**src/rtl/fft_addr_if.sv**
```systemverilog
// fft_addr_if: controller-side start/stall and bank address/strobe bundle of the FFT address sequencer
interface fft_addr_if #(parameter int AW = 3);
  logic          start;
  logic          stall;
  logic [3:0]    stage_num;
  logic [AW-1:0] r_addr_0_1;
  logic [AW-1:0] r_addr_2_3;
  logic [AW-1:0] w_addr_0_1;
  logic [AW-1:0] w_addr_2_3;
  logic          rd_en;
  logic          wr_en;
  logic          busy;
  logic          done;
  modport master (
    output start, stall,
    input  stage_num, r_addr_0_1, r_addr_2_3, w_addr_0_1, w_addr_2_3, rd_en, wr_en, busy, done
  );
  modport slave (
    input  start, stall,
    output stage_num, r_addr_0_1, r_addr_2_3, w_addr_0_1, w_addr_2_3, rd_en, wr_en, busy, done
  );
endinterface

```
**src/rtl/fft_addr_sequencer.sv**
```systemverilog
// fft_addr_sequencer: self-timed radix-2 FFT bank address sequencer; FFT_ADDR_UNLOAD_EN adds a bit-reversed unload pass
module fft_addr_sequencer #(
  parameter int LOG2N  = 5,
  parameter int BF_LAT = 2
) (
  input logic     clk,
  input logic     rst_n,
  fft_addr_if.slave bus
);
  localparam int AW = LOG2N - 2;
`ifdef FFT_ADDR_UNLOAD_EN
  typedef enum logic [2:0] {IDLE, RUN, DRAIN, UNLOAD, DONE} state_t;
`else
  typedef enum logic [2:0] {IDLE, RUN, DRAIN, DONE} state_t;
`endif
  state_t        state_q, state_d;
  logic [AW-1:0] cnt_q, cnt_d;
  logic [3:0]    stage_q, stage_d;
  logic [3:0]    dcnt_q, dcnt_d;
  logic          unl_d, rd_d, busy_d, hold;
  logic [AW-1:0] ra01_d, ra23_d;
  logic          vld_q [BF_LAT];
  logic [AW-1:0] a01_q [BF_LAT];
  logic [AW-1:0] a23_q [BF_LAT];

  function automatic logic [AW-1:0] mask_f(input logic [3:0] s);
    mask_f = ~({AW{1'b1}} >> ((int'(s) > AW) ? AW : int'(s)));
  endfunction

  // next position of the stage/sample walk; only committed on un-stalled edges
  always_comb begin
    state_d = state_q;
    cnt_d   = cnt_q;
    stage_d = stage_q;
    dcnt_d  = dcnt_q;
    case (state_q)
      IDLE: if (bus.start) begin
        state_d = RUN;
        cnt_d   = '0;
        stage_d = '0;
      end
      RUN: if (&cnt_q) begin
        state_d = DRAIN;
        dcnt_d  = '0;
      end else cnt_d = cnt_q + AW'(1);
      DRAIN: begin
        if (dcnt_q != 4'(BF_LAT - 1)) dcnt_d = dcnt_q + 4'd1;
        else if (stage_q != 4'(LOG2N - 1)) begin
          state_d = RUN;
          cnt_d   = '0;
          stage_d = stage_q + 4'd1;
        end
`ifdef FFT_ADDR_UNLOAD_EN
        else begin
          state_d = UNLOAD;
          cnt_d   = '0;
          stage_d = 4'(LOG2N);
        end
      end
      UNLOAD: if (&cnt_q) state_d = DONE;
      else cnt_d = cnt_q + AW'(1);
`else
        else state_d = DONE;
      end
`endif
      DONE: state_d = IDLE;
      default: state_d = IDLE;
    endcase
  end

`ifdef FFT_ADDR_UNLOAD_EN
  function automatic logic [AW-1:0] bitrev_f(input logic [AW-1:0] c);
    for (int i = 0; i < AW; i++) bitrev_f[i] = c[AW-1-i];
  endfunction
  assign unl_d  = state_d == UNLOAD;
  assign ra01_d = unl_d ? bitrev_f(cnt_d) : cnt_d;
  assign ra23_d = unl_d ? bitrev_f(cnt_d) : cnt_d ^ mask_f(stage_d);
`else
  assign unl_d  = 1'b0;
  assign ra01_d = cnt_d;
  assign ra23_d = cnt_d ^ mask_f(stage_d);
`endif
  assign rd_d   = state_d == RUN || unl_d;
  assign busy_d = rd_d || state_d == DRAIN;
  // busy mirrors an active state, so stall only bites while a transform is in flight
  assign hold   = bus.stall && bus.busy;

  // state, registered outputs and the read-to-write delay line; a stall freezes all but the strobes
  always_ff @(posedge clk or negedge rst_n)
    if (!rst_n) begin
      state_q        <= IDLE;
      cnt_q          <= '0;
      stage_q        <= '0;
      dcnt_q         <= '0;
      bus.stage_num  <= '0;
      bus.r_addr_0_1 <= '0;
      bus.r_addr_2_3 <= '0;
      bus.w_addr_0_1 <= '0;
      bus.w_addr_2_3 <= '0;
      bus.rd_en      <= 1'b0;
      bus.wr_en      <= 1'b0;
      bus.busy       <= 1'b0;
      bus.done       <= 1'b0;
      for (int i = 0; i < BF_LAT; i++) begin
        vld_q[i] <= 1'b0;
        a01_q[i] <= '0;
        a23_q[i] <= '0;
      end
    end else if (hold) begin
      bus.rd_en <= 1'b0;
      bus.wr_en <= 1'b0;
    end else begin
      state_q       <= state_d;
      cnt_q         <= cnt_d;
      stage_q       <= stage_d;
      dcnt_q        <= dcnt_d;
      bus.stage_num <= stage_d;
      bus.rd_en     <= rd_d;
      bus.busy      <= busy_d;
      bus.done      <= state_d == DONE;
      if (rd_d) begin
        bus.r_addr_0_1 <= ra01_d;
        bus.r_addr_2_3 <= ra23_d;
      end
      vld_q[0] <= rd_d && !unl_d;
      a01_q[0] <= ra01_d;
      a23_q[0] <= ra23_d;
      for (int i = 1; i < BF_LAT; i++) begin
        vld_q[i] <= vld_q[i-1];
        a01_q[i] <= a01_q[i-1];
        a23_q[i] <= a23_q[i-1];
      end
      bus.wr_en <= vld_q[BF_LAT-1];
      if (vld_q[BF_LAT-1]) begin
        bus.w_addr_0_1 <= a01_q[BF_LAT-1];
        bus.w_addr_2_3 <= a23_q[BF_LAT-1];
      end
    end
endmodule

```
**src/flat_wrapper.sv**
```systemverilog
// flat-port wrapper written by rule: the top's interface ports become plain ports
module fft_addr_sequencer_flat 
#(
  parameter int LOG2N  = 5,
  parameter int BF_LAT = 2
)
  (clk, rst_n, bus_start, bus_stall, bus_stage_num, bus_r_addr_0_1, bus_r_addr_2_3, bus_w_addr_0_1, bus_w_addr_2_3, bus_rd_en, bus_wr_en, bus_busy, bus_done);
  fft_addr_if #(.AW((LOG2N - 2))) bus_i ();
  input logic clk;
  input logic rst_n;
  input wire logic [$bits(bus_i.start)-1:0] bus_start;
  input wire logic [$bits(bus_i.stall)-1:0] bus_stall;
  output wire logic [$bits(bus_i.stage_num)-1:0] bus_stage_num;
  output wire logic [$bits(bus_i.r_addr_0_1)-1:0] bus_r_addr_0_1;
  output wire logic [$bits(bus_i.r_addr_2_3)-1:0] bus_r_addr_2_3;
  output wire logic [$bits(bus_i.w_addr_0_1)-1:0] bus_w_addr_0_1;
  output wire logic [$bits(bus_i.w_addr_2_3)-1:0] bus_w_addr_2_3;
  output wire logic [$bits(bus_i.rd_en)-1:0] bus_rd_en;
  output wire logic [$bits(bus_i.wr_en)-1:0] bus_wr_en;
  output wire logic [$bits(bus_i.busy)-1:0] bus_busy;
  output wire logic [$bits(bus_i.done)-1:0] bus_done;
  assign bus_i.start = bus_start;
  assign bus_i.stall = bus_stall;
  assign bus_stage_num = bus_i.stage_num;
  assign bus_r_addr_0_1 = bus_i.r_addr_0_1;
  assign bus_r_addr_2_3 = bus_i.r_addr_2_3;
  assign bus_w_addr_0_1 = bus_i.w_addr_0_1;
  assign bus_w_addr_2_3 = bus_i.w_addr_2_3;
  assign bus_rd_en = bus_i.rd_en;
  assign bus_wr_en = bus_i.wr_en;
  assign bus_busy = bus_i.busy;
  assign bus_done = bus_i.done;
  fft_addr_sequencer #(.LOG2N(LOG2N), .BF_LAT(BF_LAT)) u_core (.clk(clk), .rst_n(rst_n), .bus(bus_i));
endmodule
```
**config.mk**
```make
export PLATFORM = ihp-sg13g2
export DESIGN_NAME = fft_addr_sequencer_flat
export DESIGN_NICKNAME = d
export VERILOG_FILES = /design/src/rtl/fft_addr_if.sv /design/src/rtl/fft_addr_sequencer.sv /design/src/flat_wrapper.sv
export SDC_FILE = /design/constraint.sdc
export NUM_CORES = 1
export LEC_CHECK = 0
export BUFFER_PORTS_ARGS = -buffer_cell sg13g2_buf_2
export CAP_MARGIN = 40
export CORE_AREA = 18 18 108 111
export DETAILED_ROUTE_END_ITERATION = 7
export DIE_AREA = 0 0 126 129
export SYNTH_ARGS = -nofsm -noshare
export SYNTH_HDL_FRONTEND = slang
export SYNTH_SLANG_ARGS = --single-unit
```
**constraint.sdc**
```tcl
create_clock -name clk -period 2.8 [get_ports clk]
set_input_delay 0.56 -clock clk [delete_from_list [all_inputs] [get_ports clk]]
set_output_delay 0.56 -clock clk [all_outputs]
set_load 0.01 [all_outputs]
```
### Word level (Yosys, flattened, before mapping)

Index checks and enable logic that the tools add are counted.

| cells by class | value |
|---|---|
| muxes and demuxes | 20 |
| magnitude comparators | 1 |
| $add $sub $neg | 3 |
| shifts and indexed selects | 1 |
| reduce and logical (&&, ||, !) cells | 8 |
| bitwise gates (word level) | 3 |
| equal/unequal tests | 9 |

Operators by type and width:

| operator | number |
|---|---|
| >> shifter 3 x 32 -> 3 bit, first input constant | 1 |
| two-way mux 4 bit | 6 |
| two-way mux 3 bit | 7 |
| case mux 3 bit (3 select lines) | 2 |
| case mux 4 bit (2 select lines) | 2 |
| equality test 3 x 2 -> 1 bit, second input constant | 3 |
| adder 4 x 1 -> 4 bit, second input constant | 2 |
| equality test 3 x 1 -> 1 bit, second input constant | 2 |
| greater-than comparator 4 x 2 -> 1 bit, second input constant | 1 |
| != test 2 x 1 -> 1 bit, second input constant | 2 |
| != test 4 x 1 -> 1 bit, second input constant | 1 |
| != test 4 x 3 -> 1 bit, second input constant | 1 |
| AND reduction 2 bit | 2 |
| AND reduction 4 bit | 1 |
| adder 3 x 1 -> 3 bit, second input constant | 1 |
| logical NOT 3 bit | 1 |
| NOT 3 bit | 1 |
| AND reduction 3 bit | 1 |
| bitwise XOR 3 bit | 1 |
| two-way mux 1 bit | 2 |
| two-way mux 2 bit | 1 |
| nonzero test 2 bit | 1 |
| logical AND 1 bit | 1 |
| logical OR 1 bit | 1 |
| NOT 1 bit | 1 |

| storage, ports and cells | value |
|---|---|
| output and inout port bits | 20 |
| bits of input ports | 4 |
| register bits | 41 |
| word-level logic and storage cells | 62 |

### Depth between registers and ports, before layout

Gate-level depths: netlist of the first run.

| logic depth | value |
|---|---|
| depth after elaboration | 9 |
| gate-level depth with buffers | 8 |
| mapped depth without buffers | 6 |

### Least setup slack after synthesis of the first run

Ideal clock, no wire load.

| timing | value |
|---|---|
| path type | input to register |
| start | in bus_start |
| end | reg u_core.a23_q[3] (netlist name) |
| buffers on the path | 0 |
| setup time | 0.129 ns |
| stages on the path | 6 |
| setup slack | 1.435 ns |
| arrival | 1.236 ns |
| cell sequence | nor2b_1 a22oi_1 and4_2 a221oi_1 xor2_1 a21oi_1 |

| on the way | value |
|---|---|
| longest elaborated chain between the ends | 7 |
| elaborated cells between the ends (all ways) | 9 |
| classes of those cells | 1 x order compare; 1 x shift; 5 x mux; 2 x bitwise |

RTL lines:

| what | line | source |
|---|---|---|
| from (decl) | flat_wrapper.sv:11 | `input wire logic [$bits(bus_i.start)-1:0] bus_start;` |
| two-way mux 4 bit | fft_addr_sequencer.sv:37 | `IDLE: if (bus.start) begin` |
| case mux 4 bit (2 select lines) | fft_addr_sequencer.sv:36 | `case (state_q)` |
| greater-than comparator 4 x 2 -> 1 bit | fft_addr_sequencer.sv:27 | `mask_f = ~({AW{1'b1}} >> ((int'(s) > AW) ? AW : int'(s)));` |
| two-way mux 4 bit | fft_addr_sequencer.sv:27 |  |
| >> shifter 3 x 32 -> 3 bit | fft_addr_sequencer.sv:27 |  |
| NOT 3 bit | fft_addr_sequencer.sv:27 |  |
| bitwise XOR 3 bit * | fft_addr_sequencer.sv:81 | `assign ra23_d = cnt_d ^ mask_f(stage_d);` |
| to (signal, indexed assignment) | fft_addr_sequencer.sv:131 | `a23_q[i] <= a23_q[i-1];` |
| to (decl) | fft_addr_sequencer.sv:24 | `logic [AW-1:0] a23_q [BF_LAT];` |

Mark *: on every way between the ends. The rest lies on a longest branch, timed or not.
A chain may end at the register's enable or synchronous reset.

==> results of run 1 <==
-- cell usage in the layout, fill, tap and decap left out --
cell,Yosys,layout
sg13g2_dfrbpq_1,40,40
sg13g2_o21ai_1,30,30
sg13g2_buf_2,1,23
sg13g2_mux2_1,20,20
sg13g2_nand2_1,18,18
sg13g2_nor2_1,12,12
sg13g2_buf_1,3,12
sg13g2_a21oi_1,10,10
sg13g2_inv_1,9,9
sg13g2_buf_4,2,9
sg13g2_nor3_1,8,8
sg13g2_nand2b_1,4,4
sg13g2_a22oi_1,4,4
sg13g2_nand3b_1,3,3
sg13g2_or2_1,3,3
sg13g2_and2_1,3,3
sg13g2_nand3_1,3,3
sg13g2_nand2b_2,2,2
sg13g2_nor2b_1,2,2
sg13g2_xnor2_1,2,2
sg13g2_nor3_2,1,1
sg13g2_inv_2,1,1
sg13g2_or3_1,1,1
sg13g2_and4_2,1,1
sg13g2_nor4_2,1,1
sg13g2_a221oi_1,1,1
sg13g2_xor2_1,1,1
sg13g2_a21o_1,1,1
-- flip-flops by register name, summed over array words and instances, names as in the netlist --
signal	count
u_core.bus.r_addr_0_1	3
u_core.bus.stage_num	4
u_core.bus.w_addr_0_1	3
u_core.vld_q	2
u_core.state_q	2
u_core.bus.busy	1
u_core.bus.rd_en	1
u_core.bus.wr_en	1
u_core.a23_q	6
u_core.bus.r_addr_2_3	3
u_core.bus.done	1
u_core.a01_q	6
u_core.bus.w_addr_2_3	3
u_core.dcnt_q	4
-- how the worst max path moves through the flow --
stage	from	cells past startpoint	end
6_report	u_core.bus.stage_num[2]$_DFFE_PN0N_	6	u_core.a23_q[3]$_DFFE_PN0N_
3_3_place_gp	bus_start	5	u_core.bus.r_addr_0_1[0]$_DFFE_PN0P_
4_1_cts	u_core.state_q[0]$_DFFE_PN0N_	7	u_core.bus.r_addr_2_3[2]$_DFFE_PN0P_
5_1_grt	u_core.state_q[0]$_DFFE_PN0N_	7	u_core.bus.r_addr_2_3[2]$_DFFE_PN0P_
3_5_place_dp	bus_start	5	u_core.bus.r_addr_0_1[2]$_DFFE_PN0P_
2_1_floorplan	bus_start	6	u_core.a23_q[3]$_DFFE_PN0N_
-- stage by stage --
step                std cells  area (µm²)
detailed placement        216        3712
global placement          216        3712
global route              225        3843
CTS                       225        3843
finish                    225        3843
floorplan                 188        3500
-- routing by layer --
metal	wire length, µm	part of all wire	track usage
Metal4	59	0.010	0
Metal5	0	0	0
Metal3	2427	0.43	0.07877
Metal2	3188	0.56	0.1457
-- cells in the mapped netlist (2+ instances only) --
library cell	n
sg13g2_dfrbpq_1	40
sg13g2_o21ai_1	30
sg13g2_mux2_1	20
sg13g2_nand2_1	18
sg13g2_nor2_1	12
sg13g2_a21oi_1	10
sg13g2_inv_1	9
sg13g2_nor3_1	8
sg13g2_a22oi_1	4
sg13g2_nand2b_1	4
sg13g2_and2_1	3
sg13g2_buf_1	3
sg13g2_nand3_1	3
sg13g2_nand3b_1	3
sg13g2_or2_1	3
sg13g2_buf_4	2
sg13g2_nand2b_2	2
sg13g2_nor2b_1	2
sg13g2_xnor2_1	2
-- power groups by stage --
stage | logic (mW) | clock network, mW | registers, mW
3_3_place_gp | 0.407 | 0 | 1.16
5_1_grt | 0.460 | 0.271 | 1.16
2_1_floorplan | 0.282 | 0 | 1.15
3_5_place_dp | 0.415 | 0 | 1.16
4_1_cts | 0.416 | 0.246 | 1.15
6_report | 0.411 | 0.239 | 1.15
-- cells by family (layout without fill, tap and decap cells) --
family / Yosys count / in the layout / share of synthesized area
AOI/OAI and AO/OA: 46 / 46 / 0.1239
muxes: 20 / 20 / 0.1037
xor gates and xnor gates: 3 / 3 / 0.01244
buffers and inverters: 17 / 54 / 0.03992
DFF: 40 / 40 / 0.5599
and+or+nand+nor: 62 / 62 / 0.1602
-- worst max-delay path: stages (launching register included) --
cell and delay (ns):
sg13g2_dfrbpq_1 0.26, sg13g2_nand2b_1 0.13, sg13g2_nor3_1 0.31, sg13g2_nor3_1 0.11, sg13g2_o21ai_1 0.26, sg13g2_xor2_1 0.19
sg13g2_a21oi_1 0.09
-- area by class of cell --
cell class / instances / area (µm²) / share of cell area
timing repair buffer: 35 / 295.7 / 0.07696
multi-input combinational: 131 / 1401 / 0.3645
inverter: 10 / 56.25 / 0.01464
sequential: 40 / 1960 / 0.5099
clock buffer: 9 / 130.6 / 0.03399
==> results.md, run 1 <==
- Run status: completed
- Max-fanout violation count: 0
- Cell accounting for the most synthesized area: sg13g2_dfrbpq_1
- Setup Crit Path Kind: register to register
- Combined area of all synthesized cells: 3500 µm²
- Setup ws final: 1.330 ns
- Final WL: 5.675 mm
- RR Endpoint: u_core.a23_q[3]$_DFFE_PN0N_
- Average cell area after synthesis: 18.62 µm²
- Horizontal extent of the die: 126 µm
- Startpoint of the tightest hold check path: u_core.bus.r_addr_2_3[0]$_DFFE_PN0P_
- Critical path data required time: 2.90 ns
- Maximum vdd ir drop: 1.972 mV
- Num ports: 24
- Worst hold slack: 0.2936 ns
- Finished Core Util: 0.4719
- Max Slew Vio Count: 0
- Maximum number of pins on one net before global-route repair: 9
- Effective utilization at floorplan: 0.4298
- Count of final setup violators: 0
- Clock tree from TritonCTS: done
- Peak clock frequency supported by timing: 0.6802 GHz
- Path type of the worst min-delay path: register to register
- Distinct cell type count after synthesis: 29
- Peak fanout along the critical path: 8
- Sort of element at the start of the critical path: register
- Number of levels in the clock H-tree: 3
- Hold EP: u_core.bus.r_addr_2_3[0]$_DFFE_PN0P_
- R2r worst-path depth: 6
- Antenna violations before repair: 0
- Critical register-to-register path startpoint: u_core.bus.stage_num[2]$_DFFE_PN0N_
- Actual slew at the worst max-slew pin: 0.4751 ns
- Clk Latency, worst-skew pair: 0.23 ns
- Synth Flop Type: sg13g2_dfrbpq_1
- Share of total power in the clock network: 0.133
- Average routed wire per standard cell: 25.22 µm
- Part of the power in combinational logic: 0.229
- Total Die Area: 16250 µm²
- Data arrival time of the worst path: 1.57 ns
- Post-CTS clock slew at the launch and capture registers of the worst setup and hold paths: 0.04 ns
- Inserted Clock Buffers: 9
- Top post-synthesis cells by area: sg13g2_dfrbpq_1 (56%), sg13g2_mux2_1 (10%), sg13g2_o21ai_1 (7.8%)
- Unrepaired setup endpoints after global routing: false
- Static leakage: 289.7 nW
- Number of instances in the synthesized netlist: 188
- Flip-flop and latch count after synthesis: 40
- Switching share of power: 0.2282
- Setup Slack @ Placement: 1.186 ns
- Relative area change from synthesis to final layout: 9.798%
- Synth warn: 1
- Switching power total: 0.4097 mW
- Overall power after layout: 1.796 mW
- Setup repair bufs after CTS: 0
- Global-route wire length before repair: 9.273 mm
- Fraction of synthesized cell area taken by the top area cell type: 0.5599
- Count of clock tree sinks: 40
- Final-layout setup total negative slack: 0 ns
- Die extent in y: 129 µm
- Pwr per Cell Area: 467.3 nW/µm²
- Number of detailed-routing iterations run before antenna repair: 4
- HPWL after detailed placement: 4.355 mm
- Final hold violation count: 0
- Proportion of layout cells with a drive suffix above 1: 0.1689
- Residual DRC: 0
- Iteration-0 DRC count of the detailed router: 85
- Routability congestion estimate from global placement: 0.4543
- Layout net count: 231
- Sort of element at the end of the critical path: register
- Clock buffer depth: 2
- Fin Clk Skew: 0.003471 ns
- Total global routing track utilization: 0.05373
- Crit path time final: 1.470 ns
- Resized cells post-CTS: 0
- Number of cells traversed by the worst hold path: 2
- Number of hold buffers added after cts: 0
- Worst-case headroom to the max-slew limit: 0.8105
- Tap cells: 0
- Total gr overflow: 0
- Count of fill cells added during filler insertion: 471
- Sequential share of power: 0.638
- Number of global-route vias before repair: 1513
- Period utilization: 0.5251
- Number of placement rows: 24
- IO Port Bufs: 23
- Root buffer cell: sg13g2_buf_4
- Placeable core region: 8143 µm²
- Share of the yosys chip area belonging to registers: 0.5599
- Max_cap viols: 0
- Net count after synthesis: 192
- Internal cell power: 1.386 mW
- Number of nets with antenna violations after detailed routing: 0
- Number of vias in the routed layout: 1428
- Vias per std cell: 6.347
- Total inserted antenna cells: 0
- FF-to-FF setup slack: 1.33 ns
No activity file was read; power rests on OpenSTA's default activity.
==> run 2: changes to the inputs <==
Clock period 2.8 ns to 1.46 ns, I/O delays scaled along.
==> run 2 against run 1 <==
Combinational power is 100% higher. First-iteration DRC count is 2.4% higher. Setup slack worse by 1.2 ns. Flip-flop and latch count stayed put. Clock-buffer cell count stayed put. Core utilization is 1.5 points higher. Critical endpoint unchanged. Largest cell class unchanged. Largest power group unchanged.
==> results.md, run 2 (same netlist as run 1, synthesis figures left out) <==
- Run status: completed
- Setup Crit Path Kind: register to register
- Placed inst area: 3808 µm²
- Setup repair bufs after CTS: 0
- Internal cell power: 2.693 mW
- Clock buffer depth: 2
- Post-CTS clock slew at the launch and capture registers of the worst setup and hold paths: 0.04 ns
- Busiest layer in global routing: Metal2
- Residual DRC: 0
- Registers with the most flip-flops: u_core.a01_q: 6 flops, u_core.a23_q: 6 flops
- Top library cells by usage in the layout, fill and taps aside: sg13g2_dfrbpq_1 (40), sg13g2_o21ai_1 (30), sg13g2_buf_2 (24), sg13g2_buf_1 (22), sg13g2_mux2_1 (20)
- Design area: 3963 µm²
- Max Slew Vio Count: 0
- Placed insts: 228
- Routability congestion estimate from global placement: 0.4548
- Sort of element at the end of the critical path: register
- Metal4 wirelength from detailed routing: 104 µm
- Data arrival time of the worst path: 1.42 ns
- Antenna violations before repair: 0
- Count of final setup violators: 0
- WL Metal3: 2.653 mm
- Cell Chain, Critical Path: nand2b_2 > or3_1 > and4_2 > a221oi_1 > xor2_1 > a21oi_1
- Total gr overflow: 0
- Inserted Clock Buffers: 9
- Layout net count: 244
- Library cell contributing the largest single delay on the critical path: sg13g2_dfrbpq_1
- Global-route wire length before repair: 9.554 mm
- Clock tree from TritonCTS: done
- Resized cells post-CTS: 0
- Actual slew at the worst max-slew pin: 0.2937 ns
- Number of detailed-routing iterations run before antenna repair: 4
- Total inserted antenna cells: 0
- Placeable core region: 8143 µm²
- IO Port Bufs: 23
- Number of levels in the clock H-tree: 3
- Switching power total: 0.7852 mW
- Horizontal extent of the die: 126 µm
- Effective utilization at floorplan: 0.4298
- Final hold violation count: 0
- Worst hold slack: 0.2569 ns
- Root buffer cell: sg13g2_buf_4
- Iteration-0 DRC count of the detailed router: 87
- Final WL: 5.926 mm
- Fraction of Metal4 tracks used by global routing: 0
- Total Die Area: 16250 µm²
- Fin Clk Skew: 0.003870 ns
- Peak clock frequency supported by timing: 0.7571 GHz
- Crit path time final: 1.321 ns
- Part of the power in combinational logic: 0.241
- HPWL after detailed placement: 4.531 mm
- Die extent in y: 129 µm
- Metal2 Use GR: 0.1454
- Metal3 usage: 0.08319
- Share of total power in the clock network: 0.129
- Clk Latency, worst-skew pair: 0.22 ns
- Leading cell type in the layout, fill and taps excluded: sg13g2_dfrbpq_1
- Period utilization: 0.9047
- Number of global-route vias before repair: 1553
- Number of placement rows: 24
- Peak fanout along the critical path: 7
- Critical path data required time: 1.56 ns
- Max-fanout violation count: 0
- Relative area change from synthesis to final layout: 13.22%
- Worst-case headroom to the max-slew limit: 0.8828
- Maximum number of pins on one net before global-route repair: 9
- Total global routing track utilization: 0.05495
- Switching share of power: 0.2258
- Path type of the worst min-delay path: input pin to asynchronous set/reset pin
- Vias per std cell: 6.231
- Number of hold buffers added after cts: 0
- Proportion of layout cells with a drive suffix above 1: 0.1723
- Maximum vdd ir drop: 5.822 mV
- Crit path largest cell delay: 0.25 ns
- Metal2 wire length: 3.168 mm
- Tap cells: 0
- Static leakage: 279.0 nW
- Non-filler cells in the finished layout: 238
- Max_cap viols: 0
- Sort of element at the start of the critical path: register
- Num ports: 24
- Sequential share of power: 0.630
- Pwr per Cell Area: 877.7 nW/µm²
- Count of clock tree sinks: 40
- Average routed wire per standard cell: 24.90 µm
- Unrepaired setup endpoints after global routing: false
- Final-layout setup total negative slack: 0 ns
- Finished Core Util: 0.4866
- Number of vias in the routed layout: 1483
- Number of nets with antenna violations after detailed routing: 0
==> run 2: metrics by stage <==
step | worst slack, ns | power (mW)
final | 0.1392 | 3.478
after global routing | 0.06328 | 3.686
after CTS | 0.09613 | 3.501
after detailed placement | 0.09587 | 3.043
after global placement | 0.1542 | 3.020
after floorplan | 0.2828 | 2.745
==> run 2: power groups by stage <==
| stage | Clock (mW) | Combinational [mW] | Sequential, mW |
|---|---|---|---|
| 2_1_floorplan | 0 | 0.541 | 2.20 |
| 3_3_place_gp | 0 | 0.810 | 2.21 |
| 3_5_place_dp | 0 | 0.827 | 2.22 |
| 4_1_cts | 0.470 | 0.832 | 2.20 |
| 5_1_grt | 0.522 | 0.934 | 2.23 |
| 6_report | 0.449 | 0.838 | 2.19 |
==> run 2: layout make-up <==
| cell class | instances | area, µm² |
|---|---|---|
| repair buffers | 48 | 415.5 |
| inverters | 10 | 56.25 |
| fillers | 479 | 4180 |
| clock buffers | 9 | 130.6 |
| flip-flops and latches | 40 | 1960 |
| multi-input cells | 131 | 1401 |
==> run 2: layer usage <==
metal / share of wire / vias up
Metal1: - / 791
Metal2: 0.53 / 668
Metal3: 0.45 / 24
Metal4: 0.018 / 0
Metal5: 0 / -
==> run 2: final timing paths <==
path                                              start                                   to  slack [ns]  depth (start not counted)
min reg2reg                 u_core.a01_q[1]$_DFFE_PN0N_          u_core.a01_q[1]$_DFFE_PN0N_        0.29                          2
min                                               rst_n  u_core.bus.stage_num[1]$_DFFE_PN0N_        0.26                          1
min in group clk            u_core.a01_q[1]$_DFFE_PN0N_          u_core.a01_q[1]$_DFFE_PN0N_        0.29                          2
max in group asynchronous                         rst_n          u_core.a01_q[1]$_DFFE_PN0N_        0.79                          3
max reg2reg                u_core.dcnt_q[0]$_DFFE_PN0P_          u_core.a23_q[3]$_DFFE_PN0N_        0.14                          6
max                        u_core.dcnt_q[0]$_DFFE_PN0P_          u_core.a23_q[3]$_DFFE_PN0N_        0.14                          6
==> run 2: worst max-delay path, delay by kind of cell (launching register included) <==
kind | cells | cell delay, ns
flip-flops | 1 | 0.25
AO/OA/AOI/OAI | 2 | 0.26
XOR/XNOR | 1 | 0.17
AND/OR/NAND/NOR | 3 | 0.52
==> run 3: changes to the inputs <==
Settings changed: ABC_AREA from default to 1, CORE_AREA 18 18 108 111 to 18 18 106 109, DIE_AREA 0 0 126 129 to 0 0 124 127.
==> run 3 against run 2 <==
Synthesized cell count is 11% higher. Clock-buffer cell count unchanged. First-iteration DRC count is 28% lower. Cell area is 3.2% lower. Critical path type unchanged. Largest power group unchanged.
==> results.md, run 3 <==
- Run status: completed
- Total global routing track utilization: 0.04973
- Leading cell type in the layout, fill and taps excluded: sg13g2_dfrbpq_1
- Horizontal extent of the die: 124 µm
- Count of final setup violators: 0
- Number of placement rows: 23
- HPWL after detailed placement: 3.919 mm
- Non-filler cells in the finished layout: 261
- Residual DRC: 0
- Final WL: 5.422 mm
- Average routed wire per standard cell: 20.77 µm
- Distinct cell type count after synthesis: 23
- Worst-case headroom to the max-slew limit: 0.9099
- Number of global-route vias before repair: 1492
- Switching share of power: 0.2849
- Peak fanout along the critical path: 4
- Unrepaired setup endpoints after global routing: true
- Inserted Clock Buffers: 9
- Die extent in y: 127 µm
- Top post-synthesis cells by area: sg13g2_dfrbpq_1 (59%), sg13g2_nand2_1 (6.5%), sg13g2_o21ai_1 (6.0%)
- IO Port Bufs: 23
- Flip-flop and latch count after synthesis: 40
- Global-route wire length before repair: 8.546 mm
- Peak clock frequency supported by timing: 0.7460 GHz
- Internal cell power: 2.917 mW
- Total Die Area: 15750 µm²
- Synth warn: 1
- Relative area change from synthesis to final layout: 14.77%
- Tap cells: 0
- Data arrival time of the worst path: 1.45 ns
- Period utilization: 0.9182
- Placed insts: 245
- Fin Clk Skew: 0.003644 ns
- Top library cells by usage in the layout, fill and taps aside: sg13g2_dfrbpq_1 (38), sg13g2_inv_1 (28), sg13g2_nand2_1 (28), sg13g2_buf_2 (24), sg13g2_buf_1 (24)
- Most repeated cell in the gate-level netlist after synthesis: sg13g2_dfrbpq_1
- Placeable core region: 7595 µm²
- Number of levels in the clock H-tree: 3
- Average cell area after synthesis: 15.99 µm²
- Effective utilization at floorplan: 0.4400
- Proportion of layout cells with a drive suffix above 1: 0.2069
- Sort of element at the start of the critical path: register
- Count of fill cells added during filler insertion: 460
- Maximum vdd ir drop: 16.39 mV
- Static leakage: 249.2 nW
- Number of vias in the routed layout: 1496
- Clk Latency, worst-skew pair: 0.22 ns
- Share of total power in the clock network: 0.112
- Synth Flop Type: sg13g2_dfrbpq_1
- Antenna violations before repair: 0
- Clock buffer depth: 2
- Sequential share of power: 0.578
- Setup Crit Path Kind: register to register
- Max Slew Vio Count: 0
- Path type of the worst min-delay path: input pin to asynchronous set/reset pin
- Combined area of all synthesized cells: 3342 µm²
- Overall power after layout: 4.080 mW
- Number of detailed-routing iterations run before antenna repair: 4
- Total inserted antenna cells: 0
- Number of nets with antenna violations after detailed routing: 0
- Crit path time final: 1.341 ns
- Max_cap viols: 0
- Num ports: 24
- Vias per std cell: 5.732
- Root buffer cell: sg13g2_buf_4
- Switching power total: 1.162 mW
- Max-fanout violation count: 0
- Registers with the most flip-flops: u_core.a01_q: 6 flops, u_core.a23_q: 6 flops
- Maximum number of pins on one net before global-route repair: 9
- Routability congestion estimate from global placement: 0.4738
- Share of the yosys chip area belonging to registers: 0.5863
- Cell accounting for the most synthesized area: sg13g2_dfrbpq_1
- Iteration-0 DRC count of the detailed router: 63
- Net count after synthesis: 213
- Ranking of synthesized cells by instance count: sg13g2_dfrbpq_1 (40), sg13g2_nand2_1 (30), sg13g2_inv_1 (28)
- Actual slew at the worst max-slew pin: 0.2260 ns
- Critical path data required time: 1.57 ns
- Total gr overflow: 0
- Post-CTS clock slew at the launch and capture registers of the worst setup and hold paths: 0.04 ns
- Design area: 3836 µm²
- Final hold violation count: 0
- Placed inst area: 3640 µm²
- Worst hold slack: 0.2954 ns
- Part of the power in combinational logic: 0.310
- Number of instances in the synthesized netlist: 209
- Count of clock tree sinks: 40
- Sort of element at the end of the critical path: register
- Fraction of synthesized cell area taken by the top area cell type: 0.5863
- Pwr per Cell Area: 1064 nW/µm²
- Layout net count: 267
- Clock tree from TritonCTS: done
## run 3: what timing repair did
action | CTS | global route
gates resized for setup | 0 | 5
setup endpoints to repair | 0 | 6
setup buffers | 0 | 7
hold buffers | 0 | 0
## run 3: path summary, 6_finish.rpt
path,cells past startpoint,slack [ns],to,from
worst max-delay path,11,0.12,u_core.bus.r_addr_2_3[2]$_DFFE_PN0P_,u_core.state_q[1]$_DFFE_PN0N_
worst min-delay path,1,0.30,u_core.a01_q[0]$_DFFE_PN0N_,rst_n
worst max register to register,11,0.12,u_core.bus.r_addr_2_3[2]$_DFFE_PN0P_,u_core.state_q[1]$_DFFE_PN0N_
worst min register to register,2,0.30,u_core.vld_q[0]$_DFFE_PN0N_,u_core.vld_q[1]$_DFFE_PN0N_
max in group asynchronous,2,0.87,u_core.bus.stage_num[3]$_DFFE_PN0N_,rst_n
min in group clk,2,0.30,u_core.vld_q[0]$_DFFE_PN0N_,u_core.vld_q[1]$_DFFE_PN0N_
## run 3: routing by layer
| layer | GRT usage | wire length, µm | vias up |
|---|---|---|---|
| Metal5 | 0 | 0 | - |
| Metal4 | 0 | 146 | 0 |
| Metal3 | 0.07560 | 2396 | 27 |
| Metal2 | 0.1311 | 2878 | 661 |
| Metal1 | - | - | 808 |
## run 3: power groups by stage
stage          registers [mW]  logic (mW)  clock network (mW)
3_5_place_dp             2.38        1.24                   0
3_3_place_gp             2.37        1.24                   0
4_1_cts                  2.36        1.27               0.469
6_report                 2.36        1.27               0.456
5_1_grt                  2.40        1.45               0.506
2_1_floorplan            2.39       0.784                   0
## run 3: through the flow
step / utilization / worst slack [ns] / TNS [ns]
3_5_place_dp: 0.4792 / 0.1726 / 0
3_3_place_gp: 0.4792 / 0.1745 / 0
4_1_cts: 0.4964 / 0.07637 / 0
5_1_grt: 0.5050 / -0.03461 / -0.1400
6_report: 0.5050 / 0.1195 / 0
2_1_floorplan: - / 0.3320 / 0
## run 3: critical path: stages (launching register included)
cell and delay [ns]:
sg13g2_dfrbpq_2 0.20, sg13g2_inv_4 0.03, sg13g2_nor2_2 0.10, sg13g2_inv_2 0.04, sg13g2_nor3_2 0.13, sg13g2_nand3_1 0.14
sg13g2_nand3_1 0.09, sg13g2_nand2_2 0.10, sg13g2_nor3_2 0.15, sg13g2_nand3_1 0.12, sg13g2_nand3_1 0.07, sg13g2_nand2_1 0.05
## run 3: cell families (layout without fill, tap and decap cells)
| group | after synthesis | after routing | synth area share |
|---|---|---|---|
| AOI/OAI and AO/OA | 46 | 46 | 0.1270 |
| xor gates and xnor gates | 1 | 1 | 0.004343 |
| buffers and inverters | 40 | 92 | 0.07601 |
| DFF | 40 | 40 | 0.5863 |
| muxes | 1 | 1 | 0.005429 |
| and+or+nand+nor | 81 | 81 | 0.2009 |
## run 3: final cells by class
| class | instances | area [µm²] | area share |
|---|---|---|---|
| clock buffers | 9 | 130.6 | 0.03406 |
| inverters | 35 | 210.5 | 0.05487 |
| multi-input cells | 129 | 1139 | 0.2971 |
| flip-flops and latches | 40 | 1963 | 0.5118 |
| repair buffers | 48 | 391.9 | 0.1022 |
